`src/rtl/bus_arbiter.sv`:
```
// Shared single-port memory arbiter for instruction fetch and data accesses.
// Data wins by default; a fetch is forced through after STARVE_LIMIT data grants.
module bus_arbiter #(
  parameter int unsigned STARVE_LIMIT = 4
) (
  input  logic        clk,
  input  logic        rst_n,
  input  logic        if_req,
  input  logic [31:0] if_addr,
  output logic [31:0] if_rdata,
  output logic        if_ready,
  input  logic        dm_req,
  input  logic        dm_we,
  input  logic [31:0] dm_addr,
  input  logic [31:0] dm_wdata,
  input  logic [3:0]  dm_wstrb,
  output logic [31:0] dm_rdata,
  output logic        dm_ready,
  input  logic        flush,
  output logic        mem_req,
  output logic        mem_we,
  output logic [31:0] mem_addr,
  output logic [31:0] mem_wdata,
  output logic [3:0]  mem_wstrb,
  input  logic [31:0] mem_rdata,
  input  logic        mem_ack,
  output logic        pc_stall,
  output logic        mem_stall
);

  localparam logic [1:0] IDLE    = 2'd0;
  localparam logic [1:0] IF_BUSY = 2'd1;
  localparam logic [1:0] DM_BUSY = 2'd2;

  localparam logic [2:0] StarveMax = 3'(STARVE_LIMIT);

  logic [1:0]  state_q, state_d;
  logic [2:0]  starve_cnt_q, starve_cnt_d;
  logic        discard_q, discard_d;
  logic        mem_req_q, mem_req_d;
  logic        mem_we_q, mem_we_d;
  logic [31:0] mem_addr_q, mem_addr_d;
  logic [31:0] mem_wdata_q, mem_wdata_d;
  logic [3:0]  mem_wstrb_q, mem_wstrb_d;

  logic in_if, in_dm, arb_en, fetch_forced, grant_dm, grant_if;

  assign in_if = (state_q == IF_BUSY);
  assign in_dm = (state_q == DM_BUSY);

  // Only one transaction may be outstanding, so re-arbitrate only when idle or on completion.
  assign arb_en       = (state_q == IDLE) | mem_ack;
  assign fetch_forced = if_req & (starve_cnt_q == StarveMax);
  assign grant_dm     = arb_en & dm_req & ~fetch_forced;
  assign grant_if     = arb_en & if_req & ~grant_dm;

  assign dm_ready  = mem_ack & in_dm;
  assign dm_rdata  = mem_rdata;
  assign if_ready  = mem_ack & in_if & ~discard_q & ~flush;
  assign if_rdata  = mem_rdata;
  assign pc_stall  = if_req & ~if_ready;
  assign mem_stall = dm_req & ~dm_ready;

  assign mem_req   = mem_req_q;
  assign mem_we    = mem_we_q;
  assign mem_addr  = mem_addr_q;
  assign mem_wdata = mem_wdata_q;
  assign mem_wstrb = mem_wstrb_q;

  always_comb begin
    state_d      = state_q;
    starve_cnt_d = starve_cnt_q;
    discard_d    = discard_q;
    mem_req_d    = mem_req_q;
    mem_we_d     = mem_we_q;
    mem_addr_d   = mem_addr_q;
    mem_wdata_d  = mem_wdata_q;
    mem_wstrb_d  = mem_wstrb_q;

    // A flushed fetch still completes on the bus; its data is just never reported.
    if (in_if && mem_ack) begin
      discard_d = 1'b0;
    end else if (in_if && flush) begin
      discard_d = 1'b1;
    end

    if (arb_en) begin
      if (grant_dm) begin
        state_d     = DM_BUSY;
        mem_req_d   = 1'b1;
        mem_we_d    = dm_we;
        mem_addr_d  = dm_addr;
        mem_wdata_d = dm_wdata;
        mem_wstrb_d = dm_wstrb;
        if (if_req) begin
          starve_cnt_d = (starve_cnt_q == StarveMax) ? StarveMax : starve_cnt_q + 3'd1;
        end
      end else if (grant_if) begin
        state_d      = IF_BUSY;
        mem_req_d    = 1'b1;
        mem_we_d     = 1'b0;
        mem_addr_d   = if_addr;
        mem_wdata_d  = 32'h0;
        mem_wstrb_d  = 4'b0000;
        starve_cnt_d = 3'd0;
      end else begin
        state_d   = IDLE;
        mem_req_d = 1'b0;
      end
    end
  end

  always_ff @(posedge clk or negedge rst_n) begin
    if (!rst_n) begin
      state_q      <= IDLE;
      starve_cnt_q <= 3'd0;
      discard_q    <= 1'b0;
      mem_req_q    <= 1'b0;
      mem_we_q     <= 1'b0;
      mem_addr_q   <= 32'h0;
      mem_wdata_q  <= 32'h0;
      mem_wstrb_q  <= 4'b0000;
    end else begin
      state_q      <= state_d;
      starve_cnt_q <= starve_cnt_d;
      discard_q    <= discard_d;
      mem_req_q    <= mem_req_d;
      mem_we_q     <= mem_we_d;
      mem_addr_q   <= mem_addr_d;
      mem_wdata_q  <= mem_wdata_d;
      mem_wstrb_q  <= mem_wstrb_d;
    end
  end

endmodule

```
`config.mk`:
```
export PLATFORM = asap7
export DESIGN_NAME = bus_arbiter
export DESIGN_NICKNAME = d
export VERILOG_FILES = /design/src/rtl/bus_arbiter.sv
export SDC_FILE = /design/constraint.sdc
export NUM_CORES = 1
export LEC_CHECK = 0
export BUFFER_PORTS_ARGS = -buffer_cell BUFx3_ASAP7_75t_R
export CAP_MARGIN = 10
export CORE_MARGIN = 1
export CORE_UTILIZATION = 35
export CORNER = WC
export DETAILED_ROUTE_END_ITERATION = 7
export GPL_ROUTABILITY_DRIVEN = 0
export PLACE_DENSITY = 0.72
export SYNTH_ARGS = -nofsm -noshare
export SYNTH_HDL_FRONTEND = slang
export SYNTH_SLANG_ARGS = --single-unit
```
`constraint.sdc`:
```
# times in ps, capacitances in fF
create_clock -name clk -period 495 [get_ports clk]
set_clock_uncertainty 5 [all_clocks]
set_input_delay 74.25 -clock clk [delete_from_list [all_inputs] [get_ports clk]]
set_output_delay 74.25 -clock clk [all_outputs]
set_load 2 [all_outputs]
```
==> flow_metrics.env, run 1 <==
export IMPL_routed_via_count=4108
export IMPL_reg2reg_depth=4
export IMPL_max_slew_margin_rel_pct=49.9
export IMPL_wl_m2_microns=391
export IMPL_grt_start_max_net_pins=71
export IMPL_layout_drive_gt1_share_pct=50.4
export IMPL_postCtsSetupBuffers=0
export IMPL_die_area_sq_um=202
export IMPL_hold_viol_final=0
export IMPL_fin_crit_sh_pct=93.1
export IMPL_hp_start="dm_addr[18]"
export IMPL_synthCells=336
export IMPL_placed_area_sq_um=67.7
export IMPL_wl_m4_microns=148
export IMPL_grt_setup_unrepaired="no"
export IMPL_synth_seq_area_share_pct=55.3
export IMPL_path_max_fanout=4
export IMPL_cts_tree="done"
export IMPL_clkSlewWorstSetupHoldPaths_ps=35
export IMPL_cpPeakStageDelay_ps=111
export IMPL_stdcell_area_sq_um=72.3
export IMPL_status="complete, no violations"
export IMPL_fin_setup_tns_ps=0
export IMPL_cp_end_kind="output port"
export IMPL_crit_type="flip-flop to output port"
export IMPL_grt_usage_pct=7.71
export IMPL_coreArea_sq_um=144
export IMPL_syn2layout_area_growth_pct=38.8
export IMPL_die_x_microns=14.2
export IMPL_yosys_register_bits=76
export IMPL_start_util_pct=36.1
export IMPL_ir_worst_vdd_v=0.00137
export IMPL_die_h_microns=14.2
export IMPL_wl_m3_microns=592
export IMPL_startpoint="state_q[0]"
export IMPL_crit_top_cell="AND3x1"
export IMPL_io_pins=277
export IMPL_slew_viol_final=0
export IMPL_ys_warn_count=1
export IMPL_cts_num_sinks=76
export IMPL_period_minus_slack_ps=461
export IMPL_clk_path_buf_depth=2
export IMPL_grt_pass1_wl_microns=1900
export IMPL_layout_common_cells="BUFx3 (181), INVx1 (78), DFFASRHQNx1 (76), TIEHIx1 (76), BUFx2 (42)"
export IMPL_hpwlAfterDp_microns=958
export IMPL_avgRoutedWirePerCell_microns=1.98
export IMPL_routed_wl_microns=1290
export IMPL_p_per_area_mw_per_mm2=5360
export IMPL_path_cells="INVx1, AND3x1, AND3x1, NOR2x1, BUFx3"
export IMPL_gr_total_overflow=0
export IMPL_syn_area_per_cell_sq_um=0.155
export IMPL_whs_endpoint="mem_addr[18]"
export IMPL_timing_fmax_mhz=2170
export IMPL_required_ps=416
export IMPL_reg2reg_to="mem_addr[14]"
export IMPL_clock_root_buffer="BUFx4"
export IMPL_critPathBufInv=2
export IMPL_power_leakage_nw=689
export IMPL_numCtsBuffers=9
export IMPL_avgViaCountPerCell=6.30
export IMPL_max_slew_worst_pin_slew_ps=160
export IMPL_hold_path_class="input port to flip-flop"
export IMPL_numPortBuffers=180
export IMPL_critPathLaunchType="flip-flop"
export IMPL_detail_route_antenna_nets=0
export IMPL_dr_pass1_iters=3
export IMPL_insertedDiodeCount=0
export IMPL_arrival_ps=382
export IMPL_cts_resized_gates=0
export IMPL_maxCapViolCount=0
export IMPL_final_setup_viol_count=0
export IMPL_cpLargestDelayFamily="simple AND/OR/NAND/NOR gates"
export IMPL_drt_iter0_markers=105
export IMPL_syn_area_sq_um=52.1
export IMPL_cp_depth=5
export IMPL_drc=0
export IMPL_timing_rr_start="state_q[0]"
export IMPL_final_common_cell="BUFx3"
export IMPL_htreeDepth=3
export IMPL_nets=699
export IMPL_rows=44
export IMPL_worst_path_max_delay_cell="DFFASRHQNx1"
export IMPL_first_global_vias=3938
export IMPL_hold_path_depth=2
export IMPL_clk_latency_ps=92
export IMPL_rrSetupSlack_ps=66
export IMPL_ys_types=20
-- area by class of cell --
type | count | area, sq um
Inverter | 79 | 3.47
Sequential cell | 76 | 28.8
Clock buffer | 15 | 1.82
Multi-Input combinational cell | 94 | 13.1
Timing Repair Buffer | 224 | 19.2
Fill cell | 727 | 72.0
Tie cell | 76 | 3.32
Tap cell | 88 | 2.57
-- worst reg2reg max path, delay by kind of cell (launching register included) --
family,cells,stage delay [ps]
AO/OA/AOI/OAI,3,249
flip-flops,1,111
buffers and inverters,1,54
-- power by group --
part	switching [mW]	internal, mW	total (mW)
sequential	0.00865	0.146	0.155
combinational	0.0632	0.0717	0.135
clock	0.0453	0.0524	0.0977
total	0.117	0.270	0.388
-- synth_stat cells --
cell | number | area (sq um)
AND3x1 | 3 | 0.262
AND5x1 | 3 | 0.350
AO21x1 | 7 | 0.612
AO222x2 | 32 | 5.60
AO22x1 | 28 | 3.67
AO22x2 | 10 | 1.46
AOI21x1 | 2 | 0.233
BUFx2 | 80 | 5.83
BUFx3 | 1 | 0.0875
BUFx6f | 5 | 0.729
DFFASRHQNx1 | 76 | 28.8
INVx1 | 78 | 3.41
INVx2 | 1 | 0.0583
NAND2x1 | 1 | 0.0875
NOR2x1 | 2 | 0.175
OA211x2 | 1 | 0.117
OAI21x1 | 2 | 0.233
OR3x1 | 2 | 0.175
TIEHIx1 | 1 | 0.0437
XOR2x2 | 1 | 0.160
-- cells by family (layout without fill, tap and decap cells) --
family | after synthesis | in the layout | share of synthesized area (%)
and+or+nand+nor | 11 | 11 | 2.01
DFF | 76 | 76 | 55.3
other | 1 | 76 | 0.0839
AOI/OAI and AO/OA | 82 | 82 | 22.9
buffers and inverters | 165 | 318 | 19.4
xor gates and xnor gates | 1 | 1 | 0.308
-- flip-flops by register name, indices dropped and copies added, names as in the netlist --
register	count
mem_addr	32
mem_wdata	32
discard_q	1
starve_cnt_q	3
mem_req	1
state_q	2
mem_we	1
mem_wstrb	4
-- layer usage --
| metal | track usage, % | part of all wire [%] | vias up |
|---|---|---|---|
| M5 | 5.40 | 12 | 24 |
| M4 | 3.31 | 11 | 203 |
| M2 | 14.4 | 30 | 2087 |
| M7 | 0 | 0 | - |
| M6 | 0.262 | 0.23 | 2 |
| M3 | 14.9 | 46 | 345 |
| M1 | - | - | 1447 |
-- how the worst max path moves through the flow --
stage                    to  slack, ps
6_report           pc_stall         34
5_1_grt            pc_stall         17
4_1_cts            pc_stall         30
3_5_place_dp   mem_addr[24]         78
3_3_place_gp   mem_addr[25]         90
2_1_floorplan   mem_addr[0]        125
-- per-stage QoR --
stage	std cells	setup slack (ps)	utilization, %	hold WS (ps)	power (mW)
4_1_cts	626	29.8	48.8	0.171	0.388
3_5_place_dp	599	78.1	46.9	79.5	0.289
6_report	652	34.1	50.1	9.57	0.388
3_3_place_gp	599	90.3	46.9	79.2	0.287
2_1_floorplan	411	125	-	41.0	0.242
5_1_grt	652	17.0	50.1	0.240	0.402
-- repair_timing --
item	CTS	global route
hold buffers	12	26
endpoints found under the hold margin	33	26
setup endpoints to repair	0	0
Note: power is estimated with default switching activity, not from simulation.
==> inputs of run 2 (changes only) <==
--- a/config.mk
+++ b/config.mk
@@ -12,7 +12,7 @@
 export CORNER = WC
 export DETAILED_ROUTE_END_ITERATION = 7
 export GPL_ROUTABILITY_DRIVEN = 0
-export PLACE_DENSITY = 0.72
+export PLACE_DENSITY = 0.67
 export SYNTH_ARGS = -nofsm -noshare
 export SYNTH_HDL_FRONTEND = slang
 export SYNTH_SLANG_ARGS = --single-unit
==> constraint.sdc (replaced) <==
# times in ps, capacitances in fF
create_clock -name clk -period 470 [get_ports clk]
set_clock_uncertainty 5 [all_clocks]
set_input_delay 70.5 -clock clk [delete_from_list [all_inputs] [get_ports clk]]
set_output_delay 70.5 -clock clk [all_outputs]
set_load 2 [all_outputs]
==> run 2 against run 1 <==
- clock power shrank 12%
- first-iteration DRC count shrank 36%
- sequential share of layout area shrank 0.84 points
- clock-buffer cell count shrank 4
- combinational power grew 7%
- cell count grew 3.8%
- critical path depth is the same
- via count grew 0.58%
- worst hold slack lost 1.7 ps
- critical path type unchanged
- largest power group unchanged
==> flow_metrics.env, run 2 (synthesis gave the netlist of run 1 again) <==
export IMPL_max_slew_margin_rel_pct=42.4
export IMPL_routed_wl_microns=1230
export IMPL_cts_num_sinks=76
export IMPL_clk_path_buf_depth=2
export IMPL_first_global_vias=4026
export IMPL_start_util_pct=36.1
export IMPL_dr_pass1_iters=4
export IMPL_critPathLaunchType="flip-flop"
export IMPL_gr_total_overflow=0
export IMPL_coreArea_sq_um=144
export IMPL_drt_iter0_markers=67
export IMPL_fin_crit_sh_pct=96.5
export IMPL_syn2layout_area_growth_pct=41.8
export IMPL_path_max_fanout=4
export IMPL_numCtsBuffers=9
export IMPL_clock_root_buffer="BUFx4"
export IMPL_p_per_area_mw_per_mm2=5330
export IMPL_grt_setup_unrepaired="no"
export IMPL_avgViaCountPerCell=6.10
export IMPL_fin_setup_tns_ps=0
export IMPL_max_slew_worst_pin_slew_ps=184
export IMPL_final_common_cell="BUFx3"
export IMPL_hpwlAfterDp_microns=920
export IMPL_crit_type="flip-flop to output port"
export IMPL_hold_path_class="input port to flip-flop"
export IMPL_hp_start="dm_addr[6]"
export IMPL_slew_viol_final=0
export IMPL_routed_via_count=4132
export IMPL_hold_viol_final=0
export IMPL_cts_tree="done"
export IMPL_whs_ps=7.91
export IMPL_avgRoutedWirePerCell_microns=1.82
export IMPL_rows=44
export IMPL_startpoint="state_q[0]"
export IMPL_clk_latency_ps=92
export IMPL_layout_common_cells="BUFx3 (182), INVx1 (78), DFFASRHQNx1 (76), TIEHIx1 (76), BUFx2 (64)"
export IMPL_maxCapViolCount=0
export IMPL_grt_usage_pct=7.29
export IMPL_power_leakage_nw=709
export IMPL_wl_m4_microns=162
export IMPL_layout_drive_gt1_share_pct=52.8
export IMPL_die_x_microns=14.2
export IMPL_grt_start_max_net_pins=71
export IMPL_detail_route_antenna_nets=0
export IMPL_top_usage_layer="M2"
export IMPL_die_h_microns=14.2
export IMPL_required_ps=395
export IMPL_wl_m2_microns=378
export IMPL_die_area_sq_um=202
export IMPL_grtUsagem4_pct=3.67
export IMPL_ir_worst_vdd_v=0.00139
export IMPL_clkSlewWorstSetupHoldPaths_ps=35
export IMPL_wl_m3_microns=542
export IMPL_io_pins=277
export IMPL_htreeDepth=3
export IMPL_drc=0
export IMPL_period_minus_slack_ps=453
export IMPL_cp_end_kind="output port"
export IMPL_timing_rr_start="state_q[0]"
export IMPL_m3_usage_pct=13.1
export IMPL_timing_fmax_mhz=2210
export IMPL_grt_util_m2_pct=13.9
export IMPL_numPortBuffers=180
export IMPL_arrival_ps=378
export IMPL_final_setup_viol_count=0
export IMPL_nets=724
export IMPL_status="complete, no violations"
export IMPL_grt_pass1_wl_microns=1820
export IMPL_insertedDiodeCount=0
[run 2: changes by cell type in the layout (fill, tap and decap cells not counted), sizes merged]
cell	change
INV	+4
BUF	+21
[run 2: cell type report]
type | instances | area (sq um)
Clock inverter | 4 | 0.306
Tie cell | 76 | 3.32
Multi-Input combinational cell | 94 | 13.2
Clock buffer | 11 | 1.17
Tap cell | 88 | 2.57
Timing Repair Buffer | 249 | 21.1
Fill cell | 724 | 70.5
Inverter | 79 | 3.47
Sequential cell | 76 | 28.8
[run 2: path summary, 6_finish.rpt]
check | end | slack, ps | cells past startpoint
min in group asynchronous | mem_wdata[21] | 11 | 2
min reg2reg | discard_q | 80 | 1
min | mem_addr[6] | 8 | 2
max in group asynchronous | mem_wdata[13] | 306 | 3
max reg2reg | mem_addr[18] | 29 | 5
max | pc_stall | 17 | 5
[run 2: routing by layer]
metal / part of all wire, % / up-vias
M1: - / 1497
M7: 0 / -
M5: 12 / 21
M6: 0.16 / 0
M2: 31 / 2101
M4: 13 / 189
M3: 44 / 324
[run 2: through the flow]
| step | power, mW | worst slack (ps) | area [sq um] | cells | utilization (%) |
|---|---|---|---|---|---|
| global placement | 0.303 | 59.9 | 67.8 | 599 | 47.0 |
| finish | 0.394 | 16.5 | 73.9 | 677 | 51.2 |
| detailed placement | 0.304 | 46.4 | 67.8 | 599 | 47.0 |
| CTS | 0.395 | 7.10 | 72.0 | 652 | 49.9 |
| floorplan | 0.255 | 100 | 55.4 | 411 | - |
| global route | 0.410 | 3.18 | 73.9 | 677 | 51.2 |
[run 2: timing repair]
item                       in CTS  in global routing
hold endpoints to repair       71                 23
setup endpoints to repair       0                  1
gates resized for setup         0                  2
hold buffers                   38                 23
setup buffers                   0                  2
[run 2: worst max-delay path, stage by stage, from the launching register on]
cell,delay (ps)
DFFASRHQNx1,112
INVx1,30
AND3x2,46
AND3x2,47
NOR2x1,18
BUFx3,32
[run 2: report_power, final]
part,switching [mW],total (mW),leakage (nW),internal (mW)
combinational,0.0664,0.145,513,0.0778
sequential,0.00923,0.163,173,0.154
clock,0.0490,0.0861,23.7,0.0370
total,0.125,0.394,709,0.268
